### src/rtl/fft_sample_framer_if.sv
// rtl/fft_sample_framer_if.sv - sample stream in, completed frame out, for fft_sample_framer
interface fft_sample_framer_if #(
  parameter int SAMPLES = 8,
  parameter int WIDTH   = 32
);
  logic [WIDTH-1:0]          in_data;
  logic                      in_valid;
  logic                      in_ready;
  logic [WIDTH-1:0]          frame_data [SAMPLES];
  logic                      frame_valid;
  logic                      frame_ready;
  logic [$clog2(SAMPLES):0]  fill_level;

  modport master (
    output in_data, in_valid, frame_ready,
    input  in_ready, frame_data, frame_valid, fill_level
  );

  modport slave (
    input  in_data, in_valid, frame_ready,
    output in_ready, frame_data, frame_valid, fill_level
  );
endinterface

### src/rtl/fft_sample_framer.sv
// rtl/fft_sample_framer.sv - ping-pong framer from serial samples to SAMPLES-word FFT input frames
// FRAMER_BITREV_EN: store each sample at the bit-reversed slot of its arrival index.
module fft_sample_framer #(
  parameter int SAMPLES = 8,
  parameter int WIDTH   = 32
) (
  input  logic               clk,
  input  logic               rst,
  fft_sample_framer_if.slave bus
);
  localparam int IW = $clog2(SAMPLES);

  generate
    if (SAMPLES < 2 || (SAMPLES & (SAMPLES - 1)) != 0) begin : g_bad_samples
      $error("fft_sample_framer: SAMPLES must be a power of two >= 2");
    end
  endgenerate

  logic [WIDTH-1:0] mem_q [2][SAMPLES];
  logic             wr_bank_q, wr_bank_d;
  logic             rd_bank_q, rd_bank_d;
  logic [IW-1:0]    wr_idx_q, wr_idx_d;
  logic [1:0]       bank_full_q, bank_full_d;
  logic             accept;
  logic             consume;
  logic [IW-1:0]    wr_slot;

  function automatic logic [IW-1:0] slot(input logic [IW-1:0] idx);
    logic [IW-1:0] r;
`ifdef FRAMER_BITREV_EN
    for (int b = 0; b < IW; b++) begin
      r[b] = idx[IW-1-b];
    end
`else
    r = idx;
`endif
    return r;
  endfunction

  assign accept  = bus.in_valid && !bank_full_q[wr_bank_q];
  assign consume = bank_full_q[rd_bank_q] && bus.frame_ready;
  assign wr_slot = slot(wr_idx_q);

  // Accept and consume always target different banks, so both updates compose.
  always_comb begin
    wr_bank_d   = wr_bank_q;
    rd_bank_d   = rd_bank_q;
    wr_idx_d    = wr_idx_q;
    bank_full_d = bank_full_q;
    if (consume) begin
      bank_full_d[rd_bank_q] = 1'b0;
      rd_bank_d              = ~rd_bank_q;
    end
    if (accept) begin
      if (wr_idx_q == IW'(SAMPLES - 1)) begin
        bank_full_d[wr_bank_q] = 1'b1;
        wr_bank_d              = ~wr_bank_q;
        wr_idx_d               = '0;
      end else begin
        wr_idx_d = wr_idx_q + 1'b1;
      end
    end
  end

  always_ff @(posedge clk or posedge rst) begin
    if (rst) begin
      wr_bank_q   <= 1'b0;
      rd_bank_q   <= 1'b0;
      wr_idx_q    <= '0;
      bank_full_q <= 2'b00;
      for (int b = 0; b < 2; b++) begin
        for (int s = 0; s < SAMPLES; s++) begin
          mem_q[b][s] <= '0;
        end
      end
    end else begin
      wr_bank_q   <= wr_bank_d;
      rd_bank_q   <= rd_bank_d;
      wr_idx_q    <= wr_idx_d;
      bank_full_q <= bank_full_d;
      if (accept) begin
        mem_q[wr_bank_q][wr_slot] <= bus.in_data;
      end
    end
  end

  assign bus.in_ready    = !bank_full_q[wr_bank_q];
  assign bus.frame_valid = bank_full_q[rd_bank_q];
  assign bus.fill_level  = {1'b0, wr_idx_q};

  always_comb begin
    for (int s = 0; s < SAMPLES; s++) begin
      bus.frame_data[s] = mem_q[rd_bank_q][s];
    end
  end
endmodule

### src/flat_wrapper.sv
// flat-port wrapper written by rule: the top's interface ports become plain ports
module fft_sample_framer_flat 
#(
  parameter int SAMPLES = 8,
  parameter int WIDTH   = 32
)
  (clk, rst, bus_in_data, bus_in_valid, bus_frame_ready, bus_in_ready, bus_frame_data, bus_frame_valid, bus_fill_level);
  fft_sample_framer_if #(.SAMPLES(SAMPLES), .WIDTH(WIDTH)) bus_i ();
  input  logic clk;
  input  logic rst;
  input wire logic [$bits(bus_i.in_data)-1:0] bus_in_data;
  input wire logic [$bits(bus_i.in_valid)-1:0] bus_in_valid;
  input wire logic [$bits(bus_i.frame_ready)-1:0] bus_frame_ready;
  output wire logic [$bits(bus_i.in_ready)-1:0] bus_in_ready;
  output wire logic [$bits(bus_i.frame_data)-1:0] bus_frame_data;
  output wire logic [$bits(bus_i.frame_valid)-1:0] bus_frame_valid;
  output wire logic [$bits(bus_i.fill_level)-1:0] bus_fill_level;
  assign bus_i.in_data = bus_in_data;
  assign bus_i.in_valid = bus_in_valid;
  assign bus_i.frame_ready = bus_frame_ready;
  assign bus_in_ready = bus_i.in_ready;
  assign bus_frame_data = {>>{bus_i.frame_data}};
  assign bus_frame_valid = bus_i.frame_valid;
  assign bus_fill_level = bus_i.fill_level;
  fft_sample_framer #(.SAMPLES(SAMPLES), .WIDTH(WIDTH)) u_core (.clk(clk), .rst(rst), .bus(bus_i));
endmodule
### config.mk
export PLATFORM = asap7
export DESIGN_NAME = fft_sample_framer_flat
export DESIGN_NICKNAME = d
export VERILOG_FILES = /design/src/rtl/fft_sample_framer_if.sv /design/src/rtl/fft_sample_framer.sv /design/src/flat_wrapper.sv
export SDC_FILE = /design/constraint.sdc
export NUM_CORES = 1
export LEC_CHECK = 0
export ABC_AREA = 0
export BUFFER_PORTS_ARGS = -buffer_cell BUFx2_ASAP7_75t_R
export CORE_MARGIN = 1
export CORE_UTILIZATION = 64
export CORNER = BC
export DETAILED_ROUTE_END_ITERATION = 8
export PLACE_DENSITY = 0.93
export SLEW_MARGIN = 20
export SYNTH_ARGS = -nofsm -noshare
export SYNTH_HDL_FRONTEND = slang
export SYNTH_SLANG_ARGS = --single-unit
### constraint.sdc
# times in ps, capacitances in fF
create_clock -name clk -period 1917 [get_ports clk]
set_input_delay 191.7 -clock clk [delete_from_list [all_inputs] [get_ports clk]]
set_output_delay 191.7 -clock clk [all_outputs]
set_load 1 [all_outputs]
==> impl_metrics.ini, run 1 <==
[power_and_ir_drop]
ir_drop_uv = 2000
powerDensity_nw_per_um2 = 5250
power.leakage_nw = 224

[cts]
clock-root-buffer = BUFx8
clock_path_buffers = 3
clock_latency_ps = 73
numCtsBuffers = 26
clk_pin_slew_ps = 15
postCtsSetupBuffers = 0
cts_resized = 0
cts_tree = done
htree_levels = 1
ctsHoldBuffers = 0
clkSinkCount = 519

[worst_setup_path]
start_kind = register
critPathCaptureType = primary output
cp.arrival_ps = 470
cp_max_fo = 120
path_class = reg -> out
required_ps = 1725

[sta]
slew_violations = 0
min_period_over_period_pct = 34.5
rsz0062_at_grt = false
setup_violations = 0
timing_worst_slew_pin_value_ps = 259
slew_headroom_pct = 19.1
period_minus_slack_ps = 662
fmax_mhz = 1510
hold_viol = 0
fin_setup_tns_ps = 0
finClkSkew_ps = 6.25

[logic_synthesis]
yosysUniqueCellTypes = 24
ys_ff_latch = 519
yosysSeqAreaShare_pct = 52.3
synth-async-reset-ratio_pct = 100
syn_area_per_cell_um2 = 0.144
yosysTopAreaCellShare_pct = 52.3
ys.flop_type = DFFASRHQNx1
syn_area_um2 = 376
yosysMostFrequentCell = OA21x2
synthTopCellsByArea = DFFASRHQNx1, OA21x2, NAND2x1
yosys_warnings = 1
yosys.area.top_type = DFFASRHQNx1
synthCells = 2615
yosys-top-cells-count = OA21x2, NAND2x1, DFFASRHQNx1

[route]
firstDrtPassIters = 4
drc_errors = 0
finalWirelength_um = 8100
wl_m2_um = 2440
first_iter_violations = 615
via_per_inst = 7.40
vias = 25668
final_antenna_net_count = 0
wl_m4_um = 1090
wl_m3_um = 4310
wire_per_inst_um = 2.34

[floorplanning]
initial_utilization_pct = 64.8
core_um2 = 581
core.rowCount = 89
num_io_pins = 298
dieHeight_um = 26.3
die_w_um = 26.3
dieArea_um2 = 689

[global_route]
grt_usage_pct = 13.7
grt_pass1_vias = 23049
grt_pass1_wl_um = 12500
grt_max_degree = 142
gr-total-overflow = 0

[finish]
antenna_cells = 0
drive_gt1_share_pct = 35.4
final_core_util_pct = 73.6
nets = 3307
n_fill_cell = 2656
area_growth_pct = 13.6
design_area_um2 = 428

[status]
status = complete, no violations

[placed_design]
place_area_um2 = 411
port_buffers = 296
gp_congestion = 0.585
dpl.hpwl_um = 5470

[min_path]
hold_class = reg -> reg

[run]
maxCapViolCount = 0
cells in the final DEF, fill, tap and decap left out, types with 7 or more instances in the layout:
master       count
AO21x1          67
BUFx16f         41
BUFx2          301
BUFx3            9
BUFx8           12
DFFASRHQNx1    519
INVx1          294
NAND2x1        681
OA21x2         769
OR3x1           33
OR5x2            7
TIEHIx1        519
critical path, stage by stage, from the launching register on:
cell,delay [ps]
DFFASRHQNx1,42
BUFx6f,36
BUFx6f,42
BUFx16f,41
BUFx6f,29
BUFx16f,40
NAND2x1,25
OA21x2,19
BUFx2,15
where the power goes:
group	internal (mW)	switching, mW
sequential	0.719	0.159
clock	0.161	0.137
combinational	0.603	0.464
total	1.48	0.760
final cells by class:
class	instances	area, µm²	share of cell area [%]
clock buffers	45	11.1	2.59
clock inverters	2	0.160	0.0375
inverters	297	13.0	3.05
multi-input cells	1580	150	35.1
flip-flops and latches	519	197	46.0
well taps	178	5.19	1.21
tie cells	520	22.7	5.32
repair buffers	327	28.5	6.67
cell families (layout without fill, tap and decap cells):
kind of cell / count (synthesis) / in the layout / share of synthesized area, %
buffers and inverters: 514 / 671 / 7.86
AND/OR/NAND/NOR: 739 / 739 / 17.3
XOR/XNOR: 2 / 2 / 0.0852
flip-flops: 519 / 519 / 52.3
AO/OA/AOI/OAI: 839 / 839 / 22.5
other: 2 / 520 / 0.0232
routing by layer:
metal / vias up / GRT usage, % / part of all wire (%)
M7: - / 0 / 0
M3: 2112 / 29.8 / 53
M4: 236 / 3.13 / 13
M1: 9051 / - / -
M2: 14267 / 31.5 / 30
M6: 0 / 0 / 0.074
M5: 2 / 2.78 / 3.1
state kept, by name, summed over array words and instances (netlist names):
name / cells
u_core.mem_q: 512
u_core.wr_idx_q: 3
u_core.bank_full_q: 2
u_core.rd_bank_q: 1
u_core.wr_bank_q: 1
metrics by stage:
stage | setup slack [ps] | instances | hold WS (ps) | power (mW)
after global routing | 1231 | 3468 | 49.5 | 2.31
after CTS | 1270 | 3451 | 48.4 | 2.23
after floorplan | 726 | 3133 | 46.8 | 1.73
after global placement | 1359 | 3404 | 48.0 | 1.92
after detailed placement | 1349 | 3404 | 47.8 | 1.94
final | 1255 | 3468 | 48.5 | 2.24
path summary, 6_finish.rpt:
| path | cells past startpoint | slack (ps) | endpoint | startpoint |
|---|---|---|---|---|
| min in group asynchronous | 2 | 124 | u_core.mem_q[500] | rst |
| worst min register to register | 2 | 48 | u_core.mem_q[12] | u_core.mem_q[12] |
| max in group asynchronous | 5 | 1546 | u_core.mem_q[32] | rst |
| worst min-delay path | 2 | 48 | u_core.mem_q[12] | u_core.mem_q[12] |
| worst max register to register | 4 | 1544 | u_core.mem_q[257] | u_core.wr_idx_q[0] |
| worst max-delay path | 8 | 1255 | bus_frame_data[123] | u_core.rd_bank_q |
(Power assumes the default switching activity.)
==> run 2: changes to the inputs <==
--- a/config.mk
+++ b/config.mk
@@ -8,10 +8,10 @@
 export ABC_AREA = 0
 export BUFFER_PORTS_ARGS = -buffer_cell BUFx2_ASAP7_75t_R
 export CORE_MARGIN = 1
-export CORE_UTILIZATION = 64
+export CORE_UTILIZATION = 54
 export CORNER = BC
 export DETAILED_ROUTE_END_ITERATION = 8
-export PLACE_DENSITY = 0.93
+export PLACE_DENSITY = 0.85
 export SLEW_MARGIN = 20
 export SYNTH_ARGS = -nofsm -noshare
 export SYNTH_HDL_FRONTEND = slang
==> constraint.sdc (replaced) <==
# times in ps, capacitances in fF
create_clock -name clk -period 574 [get_ports clk]
set_input_delay 57.4 -clock clk [delete_from_list [all_inputs] [get_ports clk]]
set_output_delay 57.4 -clock clk [all_outputs]
set_load 1 [all_outputs]
==> run 2 against run 1 <==
  * First-iteration DRC count rose by 3.6%
  * Sequential cell count did not move
  * Non-clock buffer count rose by 1
  * Critical endpoint is now bus_frame_data[179]
==> impl_metrics.ini, run 2 (synthesis results as in run 1) <==
[route]
final_antenna_net_count = 0
wl_m4_um = 987
vias = 25405
finalWirelength_um = 7860
wl_m3_um = 4010
wire_per_inst_um = 2.22
firstDrtPassIters = 4
drc_errors = 0
via_per_inst = 7.18
wl_m2_um = 2650
first_iter_violations = 637

[worst_setup_path]
cp.arrival_ps = 359
cp_max_fo = 81
required_ps = 517
start_kind = register
path_class = reg -> out
critPathCaptureType = primary output

[cts]
clkSinkCount = 519
numCtsBuffers = 27
cts_tree = done
postCtsSetupBuffers = 0
clock_latency_ps = 75
htree_levels = 1
cts_resized = 0
clock_path_buffers = 3
clock-root-buffer = BUFx8
clk_pin_slew_ps = 21

[power_and_ir_drop]
power.leakage_nw = 219
powerDensity_nw_per_um2 = 17400
p_switching_mw = 2.51
p_comb_share_pct = 47.3
seqPwrFrac_pct = 39.1
power.share.switching_pct = 33.8
ir_drop_uv = 6730
clockPowerShare_pct = 13.6
internal_power_mw = 4.93

[finish]
nets = 3309
area_growth_pct = 13.7
layout_common_cells = OA21x2, NAND2x1, DFFASRHQNx1, TIEHIx1, BUFx2
top_regs = u_core.mem_q (512), u_core.wr_idx_q (3), u_core.bank_full_q (2)
largest_register_ffs = 512
final_common_cell = OA21x2
largest-register = u_core.mem_q
drive_gt1_share_pct = 35.5
antenna_cells = 0

[sta]
timing_worst_slew_pin_value_ps = 252
rsz0062_at_grt = false
fin_setup_tns_ps = 0
slew_violations = 0
slew_headroom_pct = 21.3
min_period_over_period_pct = 72.5
fmax_mhz = 2400
hold_viol = 0
timing.final.ws_setup_ps = 158
finClkSkew_ps = 7.89
setup_violations = 0
period_minus_slack_ps = 416

[global_route]
grt_max_degree = 137
grt_pass1_wl_um = 12100
gr-total-overflow = 0
grt_pass1_vias = 22290
grt_usage_pct = 11.5

[placed_design]
dpl.hpwl_um = 5170
dp_slack_ps = 231
port_buffers = 296
gp_congestion = 0.548

[min_path]
hold_class = in -> async

[status]
status = complete, no violations

[run]
maxCapViolCount = 0

[floorplanning]
dieArea_um2 = 807
num_io_pins = 298
core.rowCount = 97
core_um2 = 690
die_w_um = 28.4
dieHeight_um = 28.4
initial_utilization_pct = 54.5
## run 2: through the flow
step / area [µm²] / hold WS (ps) / power [mW] / cells / utilization [%]
after floorplan: 399 / 46.8 / 5.71 / 3133 / -
after global placement: 414 / 47.7 / 6.39 / 3477 / 60.0
after detailed placement: 414 / 47.7 / 6.43 / 3477 / 60.0
after CTS: 426 / 0.336 / 7.44 / 3528 / 61.7
after global routing: 428 / 1.04 / 7.68 / 3536 / 62.0
final: 428 / 3.86 / 7.45 / 3536 / 62.0
## run 2: cell type report
type	instances	area (µm²)
Clock buffer	41	10.6
Clock inverter	8	0.991
Fill cell	3458	262
Inverter	297	13.1
Multi-Input combinational cell	1580	150
Sequential cell	519	197
Tap cell	243	7.09
Tie cell	520	22.7
Timing Repair Buffer	328	26.6
## run 2: worst paths after layout
check,from,endpoint,slack [ps],cells past startpoint
max,u_core.rd_bank_q,bus_frame_data[179],158,5
min reg2reg,u_core.mem_q[139],u_core.mem_q[139],48,2
min,rst,u_core.mem_q[505],4,3
max in group asynchronous,rst,u_core.mem_q[157],407,4
max reg2reg,u_core.wr_idx_q[1],u_core.mem_q[62],220,4
min in group clk,bus_in_valid,u_core.wr_idx_q[0],5,3
## run 2: what timing repair did
| item | 4_1_cts | 5_1_grt |
|---|---|---|
| hold buffers | 2 | 0 |
| endpoints found under the setup margin | 0 | 0 |
| hold endpoints to repair | 5 | 0 |
## run 2: critical path, cell delays in order (launching register included)
cell,delay [ps]
DFFASRHQNx1,64
BUFx6f,26
BUFx16f,27
NAND2x1,41
OA21x2,22
BUFx2,15
## run 2: layer usage
layer / share of wire, % / track usage [%]
M7: 0 / 0
M4: 13 / 2.20
M6: 0 / 0
M3: 51 / 24.6
M2: 34 / 27.7
M5: 2.6 / 1.84
## run 2: power groups by stage
stage | clock network (mW) | registers [mW] | logic, mW
2_1_floorplan | 0 | 2.92 | 2.80
3_3_place_gp | 0 | 2.93 | 3.46
3_5_place_dp | 0 | 2.94 | 3.50
4_1_cts | 1.02 | 2.91 | 3.51
5_1_grt | 1.06 | 2.94 | 3.68
6_report | 1.01 | 2.91 | 3.52
==> run 3: changes to the inputs <==
--- a/config.mk
+++ b/config.mk
@@ -5,10 +5,10 @@
 export SDC_FILE = /design/constraint.sdc
 export NUM_CORES = 1
 export LEC_CHECK = 0
-export ABC_AREA = 0
+export ABC_AREA = 1
 export BUFFER_PORTS_ARGS = -buffer_cell BUFx2_ASAP7_75t_R
 export CORE_MARGIN = 1
-export CORE_UTILIZATION = 54
+export CORE_UTILIZATION = 55
 export CORNER = BC
 export DETAILED_ROUTE_END_ITERATION = 8
 export PLACE_DENSITY = 0.85
==> constraint.sdc (replaced) <==
# times in ps, capacitances in fF
create_clock -name clk -period 340 [get_ports clk]
set_input_delay 34 -clock clk [delete_from_list [all_inputs] [get_ports clk]]
set_output_delay 34 -clock clk [all_outputs]
set_load 1 [all_outputs]
==> run 3 against run 2 <==
  * Total power up 79%
  * Global-route usage up 1.5 points
  * First-iteration DRC count down 2.8%
  * Largest power group unchanged
  * Via count up 22%
==> impl_metrics.ini, run 3 <==
[status]
status = complete, no violations

[sta]
slew_headroom_pct = 29.1
fmax_mhz = 3140
fin_setup_tns_ps = 0
period_minus_slack_ps = 318
slew_violations = 0
rsz0062_at_grt = false
min_period_over_period_pct = 93.6
finClkSkew_ps = 8.32
timing.final.ws_setup_ps = 21.8
setup_violations = 0
timing_worst_slew_pin_value_ps = 227
hold_viol = 0

[power_and_ir_drop]
power.share.switching_pct = 45.4
internal_power_mw = 7.29
ir_drop_uv = 9310
seqPwrFrac_pct = 32.7
powerDensity_nw_per_um2 = 26500
power.leakage_nw = 213
p_comb_share_pct = 54.3
clockPowerShare_pct = 13.0
p_switching_mw = 6.07

[logic_synthesis]
synth_comb_area_leader = compound AO/OA/AOI/OAI gates
synthCells = 3168
yosysSeqAreaShare_pct = 44.2
yosysUniqueCellTypes = 28
syn_area_um2 = 445
synthAdderAreaFrac_pct = 0
ys_ff_latch = 519
synthTopCellsByArea = DFFASRHQNx1, OAI21x1, NOR2x1
synth-async-reset-ratio_pct = 100
yosys-top-cells-count = OAI21x1, INVx1, DFFASRHQNx1
ys.flop_type = DFFASRHQNx1
syn_area_per_cell_um2 = 0.141
yosysTopAreaCellShare_pct = 44.2
yosysMostFrequentCell = OAI21x1
synth_xor_area_share_pct = 0.108
synthSimpleGateAreaFrac_pct = 18.8
synth_compound_area_share_pct = 26.2
yosys.area.top_type = DFFASRHQNx1
yosys_warnings = 1

[route]
wire_per_inst_um = 2.40
final_antenna_net_count = 0
wl_m2_um = 3380
via_per_inst = 7.37
vias = 31021
firstDrtPassIters = 6
drc_errors = 0
finalWirelength_um = 10100
first_iter_violations = 619
wl_m4_um = 1650
wl_m3_um = 4870

[worst_setup_path]
required_ps = 306
critical_path.top_delay_family = buffers and inverters
critPathMostFrequentCell = BUFx6f
timing.rr.start = u_core.wr_bank_q
start_kind = register
reg2reg_to = u_core.mem_q[43]
worstRegToRegCells = 6
path_cells = BUFx6f > BUFx6f > NOR2x1 > AO21x1 > BUFx2
path_class = reg -> out
cp_slowest_cell = DFFASRHQNx1
reg2reg_slack_ps = 34
cp.arrival_ps = 284
crit_buf_inv = 3
cp_max_fo = 60
critPathMaxStageDelay_ps = 53
critPathCaptureType = primary output

[floorplanning]
core.rowCount = 105
dieHeight_um = 30.5
core_um2 = 805
dieArea_um2 = 927
num_io_pins = 298
initial_utilization_pct = 55.3
die_w_um = 30.5

[finish]
final_core_util_pct = 62.7
top_regs = u_core.mem_q (512), u_core.wr_idx_q (3), u_core.bank_full_q (2)
n_fill_cell = 4068
largest-register = u_core.mem_q
drive_gt1_share_pct = 14.5
largest_register_ffs = 512
antenna_cells = 0
final_common_cell = OAI21x1
nets = 3966
layout_common_cells = OAI21x1, INVx1, DFFASRHQNx1, TIEHIx1, BUFx2
design_area_um2 = 505
area_growth_pct = 13.4

[min_path]
hold_depth = 4
hold_class = in -> reg
worstHoldStart = bus_in_data[30]
hold_end = u_core.mem_q[478]

[cts]
numCtsBuffers = 28
clkSinkCount = 519
clock_latency_ps = 76
clock-root-buffer = BUFx8
htree_levels = 1
clock_path_buffers = 3
clk_pin_slew_ps = 15
cts_tree = done

[placed_design]
gp_congestion = 0.578
dpl.hpwl_um = 6880
place_area_um2 = 486
dp_slack_ps = 80.4
port_buffers = 296

[global_route]
grt_pass1_vias = 27499
grt_pass1_wl_um = 15600
gr-total-overflow = 0
grt_max_degree = 147
grt_usage_pct = 13.0

[run]
maxCapViolCount = 0
[run 3: area by class of cell]
class | instances | area, µm² | area share (%)
Clock buffer | 41 | 10.8 | 2.14
Clock inverter | 7 | 0.700 | 0.139
Inverter | 561 | 25.0 | 4.94
Multi-Input combinational cell | 1810 | 201 | 39.9
Sequential cell | 519 | 197 | 39.0
Tap cell | 263 | 7.67 | 1.52
Tie cell | 520 | 22.7 | 4.50
Timing Repair Buffer | 490 | 40.0 | 7.93
[run 3: power by group through the flow]
stage | sequential, mW | combinational [mW] | clock (mW)
2_1_floorplan | 4.29 | 5.80 | 0
5_1_grt | 4.42 | 7.60 | 1.80
3_3_place_gp | 4.41 | 7.12 | 0
4_1_cts | 4.37 | 7.25 | 1.74
6_report | 4.37 | 7.25 | 1.73
3_5_place_dp | 4.42 | 7.20 | 0
[run 3: routing by layer]
layer	global-route usage [%]	vias to the layer above	part of all wire, %
M7	0	-	0
M6	0	0	0.030
M5	1.66	2	2.0
M4	3.45	249	16
M3	25.4	2603	48
M2	33.3	17189	33
M1	-	10978	-
[run 3: logic make-up after synthesis]
logic type / after synthesis
DFF: 519
buffers and inverters: 837
other: 2
and+or+nand+nor: 742
xor gates and xnor gates: 3
AOI/OAI and AO/OA: 1065
[run 3: worst max path at each step]
stage	end	cells past startpoint	from	slack, ps
after floorplan	u_core.bank_full_q[0]	1	rst	60
after global placement	u_core.mem_q[225]	5	u_core.wr_idx_q[2]	83
after detailed placement	u_core.mem_q[254]	5	u_core.wr_idx_q[2]	80
after CTS	bus_frame_data[164]	5	u_core.rd_bank_q	28
after global routing	bus_frame_data[164]	5	u_core.rd_bank_q	17
final	bus_frame_data[75]	5	u_core.rd_bank_q	22
[run 3: worst min-delay path: stages]
cell	delay (ps)
BUFx2	10
BUFx2	23
NOR3x1	13
NOR2x1	7
[run 3: through the flow]
stage	instances	hold WS (ps)	power (mW)
after CTS	4209	0.0365	13.4
after global placement	4064	43.9	11.5
after global routing	4211	0.744	13.8
final	4211	2.83	13.4
after detailed placement	4064	44.1	11.6
after floorplan	3686	41.7	10.1
[run 3: timing repair]
item	CTS	global route
setup buffers	0	0
hold endpoints to repair	298	2
gates resized for setup	0	0
hold buffers	97	1
endpoints found under the setup margin	0	0
